===== config.mk =====
export PLATFORM = ihp-sg13g2
export DESIGN_NAME = pattern_renderer
export DESIGN_NICKNAME = d
export VERILOG_FILES = /design/src/rtl/pattern_pkg.sv /design/src/rtl/pattern_renderer_box_mover.sv /design/src/rtl/pattern_renderer.sv
export SDC_FILE = /design/constraint.sdc
export NUM_CORES = 1
export LEC_CHECK = 0
export BUFFER_PORTS_ARGS = -buffer_cell sg13g2_buf_1
export CELL_PAD_IN_SITES_DETAIL_PLACEMENT = 2
export CELL_PAD_IN_SITES_GLOBAL_PLACEMENT = 2
export CORE_ASPECT_RATIO = 0.9
export CORE_MARGIN = 25
export CORE_UTILIZATION = 37
export CTS_CLUSTER_DIAMETER = 100
export DETAILED_ROUTE_END_ITERATION = 7
export PLACE_DENSITY = 0.93
export SETUP_SLACK_MARGIN = 0.4
export SLEW_MARGIN = 10
export SYNTH_ARGS = -nofsm -noshare
export SYNTH_HDL_FRONTEND = slang
export SYNTH_SLANG_ARGS = --single-unit

===== constraint.sdc =====
create_clock -name clk -period 1.5 [get_ports clk]
set_input_delay 0.075 -clock clk [delete_from_list [all_inputs] [get_ports clk]]
set_output_delay 0.075 -clock clk [all_outputs]
set_load 0.01 [all_outputs]

===== src/rtl/pattern_pkg.sv =====
// ---------------------------------------------------------------------------
// pattern_pkg
//   Shared definitions for the VGA test-pattern renderer.
//   - mode_t       : pattern mode codes as seen on the 2-bit mode input
//   - rgb_code_t   : 3-bit on/off colour code, bit 2 = red, 1 = green, 0 = blue
//   - bar_code()   : the 8-entry colour-bar table
//   - expand_channel() : widens one on/off bit to a full channel value
// ---------------------------------------------------------------------------
package pattern_pkg;

   typedef enum logic [1:0] {
      MODE_QUAD  = 2'd0,
      MODE_BARS  = 2'd1,
      MODE_CHECK = 2'd2,
      MODE_BOX   = 2'd3
   } mode_t;

   typedef logic [2:0] rgb_code_t;

   localparam rgb_code_t RGB_BLACK   = 3'b000;
   localparam rgb_code_t RGB_BLUE    = 3'b001;
   localparam rgb_code_t RGB_GREEN   = 3'b010;
   localparam rgb_code_t RGB_CYAN    = 3'b011;
   localparam rgb_code_t RGB_RED     = 3'b100;
   localparam rgb_code_t RGB_MAGENTA = 3'b101;
   localparam rgb_code_t RGB_YELLOW  = 3'b110;
   localparam rgb_code_t RGB_WHITE   = 3'b111;

   // Widest channel that expand_channel() can serve; callers size-cast down.
   localparam int MAX_CW = 16;

   // Classic colour-bar order, left to right.
   function automatic rgb_code_t bar_code(input logic [2:0] k);
      rgb_code_t c;
      case (k)
         3'd0:    c = RGB_WHITE;
         3'd1:    c = RGB_YELLOW;
         3'd2:    c = RGB_CYAN;
         3'd3:    c = RGB_GREEN;
         3'd4:    c = RGB_MAGENTA;
         3'd5:    c = RGB_RED;
         3'd6:    c = RGB_BLUE;
         default: c = RGB_BLACK;
      endcase
      return c;
   endfunction

   function automatic logic [MAX_CW-1:0] expand_channel(input logic on);
      return on ? '1 : '0;
   endfunction

endpackage


===== src/rtl/pattern_renderer_box_mover.sv =====
// ---------------------------------------------------------------------------
// box_mover
//   One axis of the bouncing box. On each step_en pulse the position moves
//   STEP towards the current direction, clamping at 0 and LIMIT and
//   reversing there, so it never leaves [0, LIMIT] and never wraps.
// Ports
//   clk      in   1  pixel clock
//   rst_n    in   1  synchronous reset, active low (pos=0, moving up)
//   step_en  in   1  advance one step (frame_start)
//   pos      out  W  current box coordinate on this axis
// ---------------------------------------------------------------------------
module box_mover #(
   parameter int W     = 11,
   parameter int LIMIT = 608,
   parameter int STEP  = 2
) (
   input  logic         clk,
   input  logic         rst_n,
   input  logic         step_en,
   output logic [W-1:0] pos
);

   localparam logic [W:0]   LIMIT_X = (W+1)'(LIMIT);
   localparam logic [W:0]   STEP_X  = (W+1)'(STEP);
   localparam logic [W-1:0] LIMIT_W = W'(LIMIT);
   localparam logic [W-1:0] STEP_W  = W'(STEP);

   logic         moving_down;   // 0: position increasing, 1: decreasing
   logic [W:0]   nxt_up;        // one bit wider so the overshoot test cannot wrap

   assign nxt_up = {1'b0, pos} + STEP_X;

   always_ff @(posedge clk) begin
      if (!rst_n) begin
         pos         <= '0;
         moving_down <= 1'b0;
      end else if (step_en) begin
         if (!moving_down) begin
            if (nxt_up > LIMIT_X) begin
               pos         <= LIMIT_W;
               moving_down <= 1'b1;
            end else begin
               pos <= nxt_up[W-1:0];
            end
         end else begin
            if (pos < STEP_W) begin
               pos         <= '0;
               moving_down <= 1'b0;
            end else begin
               pos <= pos - STEP_W;
            end
         end
      end
   end

endmodule


===== src/rtl/pattern_renderer.sv =====
// ---------------------------------------------------------------------------
// pattern_renderer
//   Two-stage pipelined VGA test-pattern generator. Maps a pixel coordinate
//   from the timing generator to an RGB colour in one of four modes:
//   quadrants, colour bars, checkerboard, bouncing box.
//
//   Stream protocol: valid-only, no back-pressure. A pixel is taken on every
//   rising edge where in_valid=1 and its colour is presented two cycles
//   later with out_valid=1; out_valid is in_valid delayed by two cycles and
//   r/g/b are zero whenever out_valid is 0.
//
// Ports
//   clk          in   1     pixel clock
//   rst_n        in   1     synchronous reset, active low; flushes pipeline
//   x, y         in   XY_W  pixel column / row
//   in_valid     in   1     x/y carry a pixel this cycle
//   frame_start  in   1     once-per-frame pulse: latches mode, moves box
//   mode         in   2     0 quad, 1 bars, 2 checker, 3 box
//   r, g, b      out  CW    colour channels (registered)
//   out_valid    out  1     r/g/b valid
// ---------------------------------------------------------------------------
module pattern_renderer
   import pattern_pkg::*;
#(
   parameter int H_ACTIVE   = 640,
   parameter int V_ACTIVE   = 480,
   parameter int XY_W       = 11,
   parameter int CW         = 3,
   parameter int CHECK_LOG2 = 5,
   parameter int BOX_SIZE   = 32,
   parameter int BOX_STEP   = 2
) (
   input  logic            clk,
   input  logic            rst_n,
   input  logic [XY_W-1:0] x,
   input  logic [XY_W-1:0] y,
   input  logic            in_valid,
   input  logic            frame_start,
   input  logic [1:0]      mode,
   output logic [CW-1:0]   r,
   output logic [CW-1:0]   g,
   output logic [CW-1:0]   b,
   output logic            out_valid
);

   localparam int BW = H_ACTIVE / 8;

   localparam logic [XY_W-1:0] H_LIM    = XY_W'(H_ACTIVE);
   localparam logic [XY_W-1:0] V_LIM    = XY_W'(V_ACTIVE);
   localparam logic [XY_W-1:0] H_HALF   = XY_W'(H_ACTIVE / 2);
   localparam logic [XY_W-1:0] V_HALF   = XY_W'(V_ACTIVE / 2);
   localparam logic [XY_W-1:0] BARS_END = XY_W'(8 * BW);
   localparam logic [XY_W:0]   BOX_X    = (XY_W+1)'(BOX_SIZE);
   localparam logic [CW-1:0]   HALF     = CW'(1) << (CW - 1);

   // ---------------- frame-level state ----------------
   mode_t           active_mode;
   logic [XY_W-1:0] bx, by;

   // Mode changes only at frame boundaries so a frame is never split.
   always_ff @(posedge clk) begin
      if (!rst_n)           active_mode <= MODE_QUAD;
      else if (frame_start) active_mode <= mode_t'(mode);
   end

   box_mover #(.W(XY_W), .LIMIT(H_ACTIVE - BOX_SIZE), .STEP(BOX_STEP)) u_box_x (
      .clk(clk), .rst_n(rst_n), .step_en(frame_start), .pos(bx)
   );
   box_mover #(.W(XY_W), .LIMIT(V_ACTIVE - BOX_SIZE), .STEP(BOX_STEP)) u_box_y (
      .clk(clk), .rst_n(rst_n), .step_en(frame_start), .pos(by)
   );

   // ---------------- stage 1: region flags ----------------
   logic [2:0] bar_k;
   logic [XY_W:0] bx_end, by_end;
   logic in_box;

   // Comparator chain instead of a divide: the last threshold passed wins.
   always_comb begin
      bar_k = 3'd0;
      for (int i = 1; i < 8; i++) begin
         if (x >= XY_W'(i * BW)) bar_k = 3'(i);
      end
   end

   // Box end computed one bit wider so bx+BOX_SIZE cannot wrap.
   assign bx_end = {1'b0, bx} + BOX_X;
   assign by_end = {1'b0, by} + BOX_X;
   assign in_box = (x >= bx) && ({1'b0, x} < bx_end) &&
                   (y >= by) && ({1'b0, y} < by_end);

   logic       s1_valid, s1_in_range, s1_left, s1_top;
   logic       s1_bar_beyond, s1_check, s1_box;
   logic [2:0] s1_bar;
   mode_t      s1_mode;

   // Mode travels with the pixel: a frame_start in the same cycle as a
   // pixel must not recolour that pixel.
   always_ff @(posedge clk) begin
      if (!rst_n) begin
         s1_valid      <= 1'b0;
         s1_in_range   <= 1'b0;
         s1_left       <= 1'b0;
         s1_top        <= 1'b0;
         s1_bar_beyond <= 1'b0;
         s1_check      <= 1'b0;
         s1_box        <= 1'b0;
         s1_bar        <= 3'd0;
         s1_mode       <= MODE_QUAD;
      end else begin
         s1_valid      <= in_valid;
         s1_in_range   <= (x < H_LIM) && (y < V_LIM);
         s1_left       <= x < H_HALF;
         s1_top        <= y < V_HALF;
         s1_bar_beyond <= x >= BARS_END;
         s1_check      <= x[CHECK_LOG2] ^ y[CHECK_LOG2];
         s1_box        <= in_box;
         s1_bar        <= bar_k;
         s1_mode       <= active_mode;
      end
   end

   // ---------------- stage 2: colour select ----------------
   rgb_code_t code;
   logic      grey;

   always_comb begin
      code = RGB_BLACK;
      grey = 1'b0;
      case (s1_mode)
         MODE_QUAD: begin
            if (s1_left && s1_top) code = RGB_RED;
            else if (s1_left)      code = RGB_GREEN;
            else if (s1_top)       code = RGB_BLUE;
            else                   grey = 1'b1;
         end
         MODE_BARS:  code = s1_bar_beyond ? RGB_BLACK : bar_code(s1_bar);
         MODE_CHECK: code = s1_check ? RGB_WHITE : RGB_BLACK;
         default:    code = s1_box ? RGB_WHITE : RGB_BLACK;
      endcase
      if (!s1_in_range) begin
         code = RGB_BLACK;
         grey = 1'b0;
      end
   end

   always_ff @(posedge clk) begin
      if (!rst_n) begin
         r         <= '0;
         g         <= '0;
         b         <= '0;
         out_valid <= 1'b0;
      end else begin
         out_valid <= s1_valid;
         if (!s1_valid) begin
            r <= '0;
            g <= '0;
            b <= '0;
         end else if (grey) begin
            r <= HALF;
            g <= HALF;
            b <= HALF;
         end else begin
            r <= CW'(expand_channel(code[2]));
            g <= CW'(expand_channel(code[1]));
            b <= CW'(expand_channel(code[0]));
         end
      end
   end

endmodule


==> results of run 1 <==
## critical path: stages (launching register included)
cell and delay [ps]:
dfrbpq_2 230, nand4_1 150, buf_2 130, mux2_1 140
nand4_1 210, a221oi_1 210, a221oi_1 170, nor4_1 180
## power groups by stage
| stage | combinational (mW) | clock, mW | sequential, mW |
|---|---|---|---|
| floorplan | 0.278 | 0 | 1.62 |
| global placement | 0.340 | 0 | 1.64 |
| detailed placement | 0.362 | 0 | 1.64 |
| CTS | 0.430 | 0.537 | 1.62 |
| global route | 0.566 | 0.610 | 1.62 |
| finish | 0.525 | 0.550 | 1.62 |
## routing by layer
| layer | GRT usage (%) | up-vias | part of all wire, % |
|---|---|---|---|
| Metal1 | - | 1915 | - |
| Metal2 | 24.7 | 2213 | 52 |
| Metal3 | 11.2 | 280 | 37 |
| Metal4 | 0.674 | 6 | 10 |
| Metal5 | 0 | - | 0.28 |
## cell usage in the layout, fill, tap and decap left out, types with 2 or more instances in the layout
cell type  instances
dfrbpq_2          17
inv_1             31
nor2_2             8
inv_2              2
mux2_1             3
a21oi_1           34
and2_2             3
buf_8              3
and3_1             4
nor2b_2            3
and4_1             4
a22oi_1           16
nor4_2             3
nand2_1           25
xnor2_1            5
and2_1            15
nor4_1             4
o21ai_1           64
nor3_1            11
nand4_1            9
nor3_2             4
buf_1            109
nand2b_1          23
tiehi             43
a221oi_1          14
a21o_1             7
nand3_1           16
nand2_2            5
or2_1              4
a21oi_2            6
nor2_1            36
nand3b_1           5
buf_4             13
or4_1              2
buf_2             18
nor2b_1           21
dfrbpq_1          26
## sequential cells by signal (all words and copies together), names as in the netlist
register	count
active_mode	2
b	2
g	2
out_valid	1
r	2
s1_bar	3
s1_bar_beyond	1
s1_box	1
s1_check	1
s1_in_range	1
s1_left	1
s1_mode	2
s1_top	1
s1_valid	1
u_box_x.moving_down	1
u_box_x.pos	10
u_box_y.moving_down	1
u_box_y.pos	10
## cell families (layout without fill, tap and decap cells)
group	after synthesis	after routing	synth area share, %
buf+inv	80	177	9.48
flops	43	43	34.6
simple gates	207	207	30.5
other cells	1	43	0.119
mux	3	3	0.895
compound gates	141	141	23.2
xor+xnor	5	5	1.19
## final timing paths
kind / end
worst max-delay path: s1_box
worst min-delay path: active_mode[1]
worst max register to register: s1_box
worst min register to register: s1_mode[0]
## final cells by class
type                    count  area (µm²)  area share (%)
multi-input cells         356        3540            47.8
inverters                  28         156            2.11
clock buffers               9         131            1.76
tie cells                  43         312            4.22
flip-flops and latches     43        2140            28.9
repair buffers            135        1100            14.9
clock inverters             5        27.2           0.368
## through the flow
| step | hold WS (ps) | cell area (µm²) | setup WS (ps) | std cells | power (mW) |
|---|---|---|---|---|---|
| after detailed placement | 234 | 6530 | 87.8 | 548 | 2.00 |
| after global placement | 230 | 6530 | 172 | 548 | 1.98 |
| final | 41.6 | 7400 | -77.7 | 619 | 2.70 |
| after global routing | 33.4 | 7400 | -141 | 619 | 2.80 |
| after floorplan | 166 | 6420 | 258 | 522 | 1.90 |
| after CTS | 28.9 | 7120 | 270 | 600 | 2.59 |
## repair_timing
item,4_1_cts,5_1_grt
hold endpoints to repair,1,0
setup buffers,37,19
pin swaps,31,30
setup endpoints to repair,23,25
resized for setup,37,28
hold buffers,1,0
==> reports/metrics.yaml, run 1 <==
r2r_slack_ps: -80
metal2_length_mm: 12.1
grt_first_pass_wirelength_mm: 31.2
clkTransAtPathRegs_ps: 70
ir_worst_vdd_uv: 4540
critPathLaunch: "u_box_y.pos[5]"
cellPowerDensity_nw_per_um2: 364
path_class: "flip-flop to flip-flop"
wl_per_cell_um: 37.5
sw_frac_of_total_pct: 24.8
grt_max_degree: 9
wirelength_mm: 23.2
drt_iter0_drc: 401
hold_viol: 0
drt_pass1_iterations: 5
cts_tree: "done"
wl_metal4_mm: 2.41
holdPathStages: 3
insertion_delay_ps: 250
antenna_found_initial: 0
grt_pass1_vias: 4183
setup_ws_ps: -77.7
violations: "negative setup slack"
ant_nets: 0
cp.arrival_ps: 1650
min_path_type: "primary input to flip-flop"
die_area_um2: 31800
min_from: "mode[1]"
dr_wl_metal3_mm: 8.67
pwr-share-clk_pct: 20.4
synth_top_area_cell: "dfrbpq_1"
drv_fanout: 0
yosys_warnings: 1
viasPerCell: 7.13
tap-cell-count: 0
max_freq_ghz: 0.634
maxSlewViolCount: 0
io_buffers: 35
nets: 644
cts_made_buffers: 9
fin_crit_sh_pct: 105
worst-r2r-cell-count: 7
clock-sinks: 43
yosysMostFrequentCell: "o21ai_1"
worst_pin_slew_ps: 318
die_y_um: 172
dp_hpwl_mm: 12.1
die_w_um: 185
antenna_cells: 0
crit_path_end_kind: "flip-flop"
num_vias: 4414
drive_above_1_share_pct: 13.9
syn_area_per_cell_um2: 12.7
yosysSeqAreaShare_pct: 34.6
rsz0062_at_grt: "true"
start_kind: "flip-flop"
nFillCells: 1095
p_sw_mw: 0.669
p_int_mw: 2.03
fin_crit_ps: 1580
synthTopCellsByArea: "dfrbpq_1 (35%), o21ai_1 (9.5%), a21oi_1 (6.0%)"
setup_viol: 1
synth_cells: 480
start_util_pct: 38.6
io_pins: 38
combPwrFrac_pct: 19.5
synth_flop_cell: "dfrbpq_1"
maxCapViolations: 0
grt_overflow_total: 0
cp_max_fo: 3
core_um2: 15700
grtUsageTotal_pct: 8.72
yosys-top-cells-count: "o21ai_1 (64), buf_1 (44), nor2_1 (44)"
skew_ps: 18.7
final_core_util_pct: 47.0
cts-root-buf: "buf_4"
synth_area_um2: 6080
p_leak_nw: 538
required_ps: 1570
cts_buffer_depth: 2
r2r-start: "u_box_y.pos[5]"
synth_cell_type_count: 31
rows: 31
area_growth_pct: 21.7
gp_congestion: 0.519
power_frac_seq_pct: 60.1
relSlewSlack_pct: 87.3
cts_htree_levels: 3
status: "finished, violations left"
ys_ff_latch: 43
fin_setup_tns_ps: -77.7
netlist.area_leader.share_pct: 34.6
route.detailed.drc: 0
Power figures use the tool's default switching activity.
==> inputs of run 2 (changes only) <==
- ABC_AREA: not set -> 1
- CORE_UTILIZATION: 37 -> 36
- PLACE_DENSITY: 0.93 -> 0.92
==> run 2 against run 1 <==
Net effect: the run now ends clean; flip-flop and latch count unchanged; clock-buffer cell count grew 2; cell area down 2.9%; clock skew decreased by 0.76 ps; cell count down 0.48%; global-route usage shrank 1.1 points; first-iteration DRC count decreased by 43%; combinational power rose by 29%; clock power up 5.6%; utilization is 0.70 points lower; worst setup slack improved by 160 ps; critical path type unchanged; critical endpoint is now u_box_x.pos[4].
==> reports/metrics.yaml, run 2 <==
clock-sinks: 43  # unchanged
worst_path_dominant_cell_family: "buffers and inverters"  # was simple AND/OR/NAND/NOR gates
cts_tree: "done"  # unchanged
area_growth_pct: 24.8  # was 21.7%
ir_worst_vdd_uv: 8410  # was 4540 µV
synth_top_area_cell: "dfrbpq_1"  # unchanged
nFillCells: 1098  # was 1,095
drt_pass1_iterations: 5  # unchanged
pre_cts_slack_ps: 109  # was 87.8 ps
worst_pin_slew_ps: 227  # was 318 ps
rsz0062_at_grt: "true"  # unchanged
path_class: "flip-flop to flip-flop"  # unchanged
wl_per_cell_um: 32.4  # was 37.5 µm
cpMaxStageDelayCell: "dfrbpq_2"  # unchanged
setup_viol: 0  # was 1
io_pins: 38  # unchanged
die_area_um2: 31200  # was 31,800 µm²
grtUsageTotal_pct: 7.58  # was 8.72%
die_w_um: 183  # was 185 µm
register_area_um2: 2130  # was 2140 µm²
antenna_found_initial: 0  # unchanged
crit_path_max_incr_delay_ps: 230  # about the same
wl_metal4_um: 901  # was 2.41 mm
yosys-top-cells-count: "nand2_1 (78), inv_1 (64), nor2_1 (62)"  # was o21ai_1 (64), buf_1 (44), nor2_1 (44)
cellPowerDensity_nw_per_um2: 408  # was 364 nW/µm²
min_path_type: "primary input to flip-flop"  # unchanged
metal2_length_mm: 11.3  # was 12.1 mm
yosys_warnings: 1  # unchanged
antenna_cells: 0  # unchanged
clkTransAtPathRegs_ps: 60  # was 70 ps
final_cell_mix: "buf_1 (96), inv_1 (62), nand2_1 (53)"  # was buf_1 (109), o21ai_1 (64), tiehi (43)
max_freq_ghz: 0.706  # was 0.634 GHz
grt_overflow_total: 0  # unchanged
synth_cell_type_count: 29  # was 31
crit_path_end_kind: "flip-flop"  # unchanged
hold_viol: 0  # unchanged
ys_ff_latch: 43  # unchanged
start_kind: "flip-flop"  # unchanged
fin_crit_ps: 1420  # was 1580 ps
status: "finished clean"  # was finished, violations left
required_ps: 1630  # was 1570 ps
num_vias: 3836  # was 4,414
placed_cells: 540  # was 548
die_y_um: 170  # was 172 µm
fin_crit_sh_pct: 94.4  # was 105%
dr_wl_metal3_mm: 7.59  # was 8.67 mm
syn_area_per_cell_um2: 12.2  # was 12.7 µm²
path_cells: "nor3_2, buf_1, buf_1, buf_2, buf_1, buf_1, buf_1, buf_1, buf_1, buf_1, buf_2, nor2_2, o21ai_1, a21oi_1"  # was nand4_1, buf_2, mux2_1, nand4_1, a221oi_1, a221oi_1, nor4_1
start_util_pct: 37.1  # was 38.6%
cts_buffer_depth: 2  # unchanged
synthTopCellsByArea: "dfrbpq_1 (37%), nand2_1 (9.8%), a21oi_1 (8.3%)"  # was dfrbpq_1 (35%), o21ai_1 (9.5%), a21oi_1 (6.0%)
p_leak_nw: 534  # was 538 nW
cp_max_fo: 5  # was 3
instances_no_fill: 616  # was 619
io_buffers: 35  # unchanged
insertion_delay_ps: 250  # about the same
drive_above_1_share_pct: 21.4  # was 13.9%
layout_commonest_cell: "buf_1"  # unchanged
ant_nets: 0  # unchanged
grt_first_pass_wirelength_mm: 26.8  # was 31.2 mm
relSlewSlack_pct: 90.9  # was 87.3%
cp.arrival_ps: 1550  # was 1650 ps
multi_input_comb_area_um2: 3260  # was 3540 µm²
synth_area_um2: 5760  # was 6080 µm²
reg_top3: "u_box_x.pos: 10 flops, u_box_y.pos: 10 flops, s1_bar: 3 flops"  # unchanged
netlist.area_leader.share_pct: 36.6  # was 34.6%
cts-root-buf: "buf_4"  # unchanged
maxSlewViolCount: 0  # unchanged
drt_iter0_drc: 228  # was 401
cts_made_buffers: 9  # unchanged
grt_pass1_vias: 3736  # was 4,183
grt_max_degree: 9  # unchanged
tap-cell-count: 0  # unchanged
crit_path_frequent_cell: "buf_1"
yosysSeqAreaShare_pct: 36.6  # was 34.6%
worstPathBufferInverterCount: 10  # was 1
skew_ps: 18.0  # was 18.7 ps
setup_ws_ps: 83.5  # was -77.7 ps
cts_htree_levels: 3  # unchanged
drv_fanout: 0  # unchanged
nets: 639  # was 644
maxCapViolations: 0  # unchanged
rows: 31  # unchanged
wirelength_mm: 19.9  # was 23.2 mm
gp_congestion: 0.505  # was 0.519
synth_cells: 471  # was 480
synth_flop_cell: "dfrbpq_1"  # unchanged
core_um2: 15500  # was 15,700 µm²
viasPerCell: 6.23  # was 7.13
route.detailed.drc: 0  # unchanged
yosysMostFrequentCell: "nand2_1"  # was o21ai_1
dp_hpwl_mm: 10.8  # was 12.1 mm
run 2: changes by cell type after synthesis, sizes merged, moves of 6 or more:
cell / previous run / this run
nand2: 30 / 88
nand4: 9 / 0
a221oi: 14 / 1
nor2: 44 / 69
inv: 28 / 71
nand2b: 23 / 10
nor2b: 24 / 3
nor3: 15 / 9
buf: 52 / 22
a21oi: 40 / 56
o21ai: 64 / 39
xnor2: 5 / 14
and2: 18 / 1
run 2: tightest hold or removal path: cells and delay by family:
family	cells	cell delay, ps
buffers and inverters	2	150
and+or+nand+nor	1	60
run 2: cells by family after synthesis:
kind of cell / count (synthesis) / synth area share, %
AOI/OAI and AO/OA: 117 / 19.6
xor gates and xnor gates: 14 / 3.53
buffers and inverters: 93 / 11.2
DFF: 43 / 36.6
other: 1 / 0.126
and+or+nand+nor: 203 / 29.0
run 2: timing repair:
item / 4_1_cts / 5_1_grt
endpoints found under the hold margin: 3 / 0
endpoints found under the setup margin: 22 / 23
pin swaps: 13 / 18
hold buffers: 3 / 0
setup buffers: 45 / 12
gates resized for setup: 43 / 44
run 2: path summary, 6_finish.rpt:
check	to	cells past startpoint	from	slack, ps
hold reg to reg	s1_mode[1]	2	active_mode[1]	280
setup / recovery	u_box_x.pos[4]	14	u_box_x.pos[1]	80
hold / removal	s1_valid	3	rst_n	60
setup reg to reg	u_box_x.pos[4]	14	u_box_x.pos[1]	80
run 2: power by group:
group / internal [mW] / switching (mW)
clock network: 0.247 / 0.334
registers: 1.62 / 0.0514
logic: 0.247 / 0.429
run 2: metal layers:
layer,up-vias,global-route usage (%),part of all wire [%]
Metal1,1795,-,-
Metal2,1893,21.5,57
Metal3,142,10.1,38
Metal4,6,0.218,4.5
Metal5,-,0,0.48
run 2: metrics by stage:
stage,util [%],hold slack [ps],instance area [µm²],power (mW),setup TNS (ps)
floorplan,-,136,6090,2.02,0
finish,46.3,64.6,7190,2.93,0
global placement,40.0,222,6210,2.10,0
global route,46.3,51.2,7190,3.04,-17.5
detailed placement,40.0,232,6210,2.13,0
CTS,44.5,57.6,6910,2.78,0
run 2: cell type report:
| cell class | instances | area share [%] |
|---|---|---|
| multi-input cells | 334 | 45.3 |
| flip-flops and latches | 43 | 29.6 |
| repair buffers | 109 | 12.4 |
| inverters | 71 | 5.93 |
| tie cells | 43 | 4.34 |
| clock buffers | 11 | 2.02 |
| clock inverters | 5 | 0.379 |
==> inputs of run 3 (changes only) <==
- ABC_AREA: 1 -> not set
- CORE_MARGIN: 25 -> not set
- CORE_UTILIZATION: 36 -> 37
- PLACE_DENSITY: 0.92 -> 0.93
- SLEW_MARGIN: 10 -> not set
==> run 3 against run 2 <==
Net effect: combinational power is 33% lower; flip-flop and latch count stayed put; worst setup slack worse by 43 ps; maximum frequency is 2.9% lower; first-iteration DRC count is 97% higher; routed wire length is 2.7% lower; clock skew is 0.60 ps lower; die area is 14% lower.
==> reports/metrics.yaml, run 3 (synthesized netlist as in run 1, its figures left out) <==
start_util_pct: 38.5  # was 37.1%
antenna_cells: 0  # unchanged
rsz0062_at_grt: "true"  # unchanged
worstPathBufferInverterCount: 2  # was 10
fin_crit_ps: 1460  # was 1420 ps
layout_commonest_cell: "buf_1"  # unchanged
ir_worst_vdd_uv: 11700  # was 8410 µV
maxCapViolations: 0  # unchanged
required_ps: 1580  # was 1630 ps
num_vias: 4017  # was 3,836
power_mw: 2.63  # was 2.93 mW
grt_overflow_total: 0  # unchanged
core_um2: 15800  # was 15,500 µm²
cpMaxStageDelayCell: "dfrbpq_2"  # unchanged
clock-sinks: 43  # unchanged
path_class: "flip-flop to flip-flop"  # unchanged
crit_path_max_incr_delay_ps: 230  # about the same
cellPowerDensity_nw_per_um2: 368  # was 408 nW/µm²
holdWs_ps: 93.1  # was 64.6 ps
tap-cell-count: 0  # unchanged
power_frac_seq_pct: 61.5  # was 57.1%
cts_tree: "done"  # unchanged
pwr-share-clk_pct: 21.4  # was 19.8%
maxSlewViolCount: 0  # unchanged
cts_htree_levels: 3  # unchanged
grt_pass1_vias: 4075  # was 3,736
hold_viol: 0  # unchanged
wirelength_mm: 19.4  # was 19.9 mm
insertion_delay_ps: 240  # was 250 ps
sw_frac_of_total_pct: 24.4  # was 27.8%
worst_pin_slew_ps: 263  # was 227 ps
dp_hpwl_mm: 12.1  # was 10.8 mm
final_core_util_pct: 45.2  # was 46.3%
die_area_um2: 26700  # was 31,200 µm²
rows: 31  # unchanged
wl_per_cell_um: 32.3  # was 32.4 µm
drive_above_1_share_pct: 10.0  # was 21.4%
final_cell_mix: "buf_1 (97), o21ai_1 (64), tiehi (43)"  # was buf_1 (96), inv_1 (62), nand2_1 (53)
area_growth_pct: 17.4  # was 24.8%
viasPerCell: 6.70  # was 6.23
holdPathStages: 3  # unchanged
reg_top3: "u_box_x.pos: 10 flops, u_box_y.pos: 10 flops, s1_bar: 3 flops"  # unchanged
crit_path_frequent_cell: "o21ai_1"  # was buf_1
max_freq_ghz: 0.685  # was 0.706 GHz
die_y_um: 157  # was 170 µm
min_path_type: "primary input to flip-flop"  # unchanged
p_sw_mw: 0.640  # was 0.814 mW
ant_nets: 0  # unchanged
worst_path_dominant_cell_family: "compound AO/OA/AOI/OAI gates"  # was buffers and inverters
p_int_mw: 1.99  # was 2.12 mW
skew_ps: 17.4  # was 18.0 ps
path_cells: "buf_1, inv_1, o21ai_1, o21ai_1, a221oi_1, a21oi_1, nor4_1"  # was nor3_2, buf_1, buf_1, buf_2, buf_1, buf_1, buf_1, buf_1, buf_1, buf_1, buf_2, nor2_2, o21ai_1, a21oi_1
drt_iter0_drc: 449  # was 228
relSlewSlack_pct: 89.5  # was 90.9%
io_buffers: 35  # unchanged
drv_fanout: 0  # unchanged
worst-r2r-cell-count: 7  # was 14
grt_max_degree: 9  # unchanged
cts_buffer_depth: 2  # unchanged
cts-root-buf: "buf_4"  # unchanged
status: "finished clean"  # unchanged
drt_pass1_iterations: 4  # was 5
antenna_found_initial: 0  # unchanged
io_pins: 38  # unchanged
clkTransAtPathRegs_ps: 60  # about the same
setup_viol: 0  # unchanged
route.detailed.drc: 0  # unchanged
cp.arrival_ps: 1540  # was 1550 ps
pre_cts_slack_ps: 112  # was 109 ps
die_w_um: 170  # was 183 µm
cp_max_fo: 6  # was 5
start_kind: "flip-flop"  # unchanged
p_leak_nw: 556  # was 534 nW
nets: 625  # was 639
cts_made_buffers: 9  # unchanged
gp_congestion: 0.460  # was 0.505
fin_crit_sh_pct: 97.3  # was 94.4%
setup_ws_ps: 40.8  # was 83.5 ps
cp.depth: 7  # was 14
crit_path_end_kind: "flip-flop"  # unchanged
combPwrFrac_pct: 17.1  # was 23.0%
grt_first_pass_wirelength_mm: 29.1  # was 26.8 mm
grtUsageTotal_pct: 9.50  # was 7.58%
-- run 3: metal layers --
| metal | GRT usage (%) | up-vias | wire length, µm |
|---|---|---|---|
| Metal4 | 0.483 | 0 | 1010 |
| Metal3 | 12.3 | 140 | 7480 |
| Metal1 | - | 1885 | - |
| Metal5 | 0 | - | 0 |
| Metal2 | 27.1 | 1992 | 10900 |
-- run 3: worst register-to-register path, stage delays in order, from the launching register on --
cell and delay (ps):
dfrbpq_2 230, buf_1 130, inv_1 110, o21ai_1 190, o21ai_1 150, a221oi_1 200, a21oi_1 150, nor4_1 160
-- run 3: area by class of cell --
type                    instances  area [µm²]
fillers                      1109        8670
multi-input cells             356        3490
flip-flops and latches         43        2130
repair buffers                116         900
tie cells                      43         312
inverters                      28         156
clock buffers                   9         131
clock inverters                 5        27.2
-- run 3: timing repair --
action,CTS,global route
gates cloned,0,0
setup buffers,20,14
endpoints found under the setup margin,22,25
endpoints found under the hold margin,1,0
gates resized for setup,30,11
hold buffers,1,0
pin swaps,17,14
-- run 3: through the flow --
step / instances / TNS [ps] / area [µm²]
final: 600 / 0 / 7140
after global routing: 600 / -91.9 / 7140
after global placement: 551 / 0 / 6550
after detailed placement: 551 / 0 / 6550
after CTS: 586 / 0 / 6980
after floorplan: 522 / 0 / 6420
-- run 3: worst paths after layout --
kind / end / start / slack (ps)
max: s1_box / u_box_x.pos[6] / 40
min: s1_top / y[8] / 90
max reg2reg: s1_box / u_box_x.pos[6] / 40
min reg2reg: s1_mode[0] / active_mode[0] / 280
-- run 3: power by group through the flow --
| stage | clock network, mW | registers [mW] | logic, mW |
|---|---|---|---|
| floorplan | 0 | 1.62 | 0.278 |
| finish | 0.561 | 1.62 | 0.450 |
| global route | 0.620 | 1.62 | 0.495 |
| detailed placement | 0 | 1.64 | 0.360 |
| CTS | 0.546 | 1.62 | 0.398 |
| global placement | 0 | 1.64 | 0.340 |
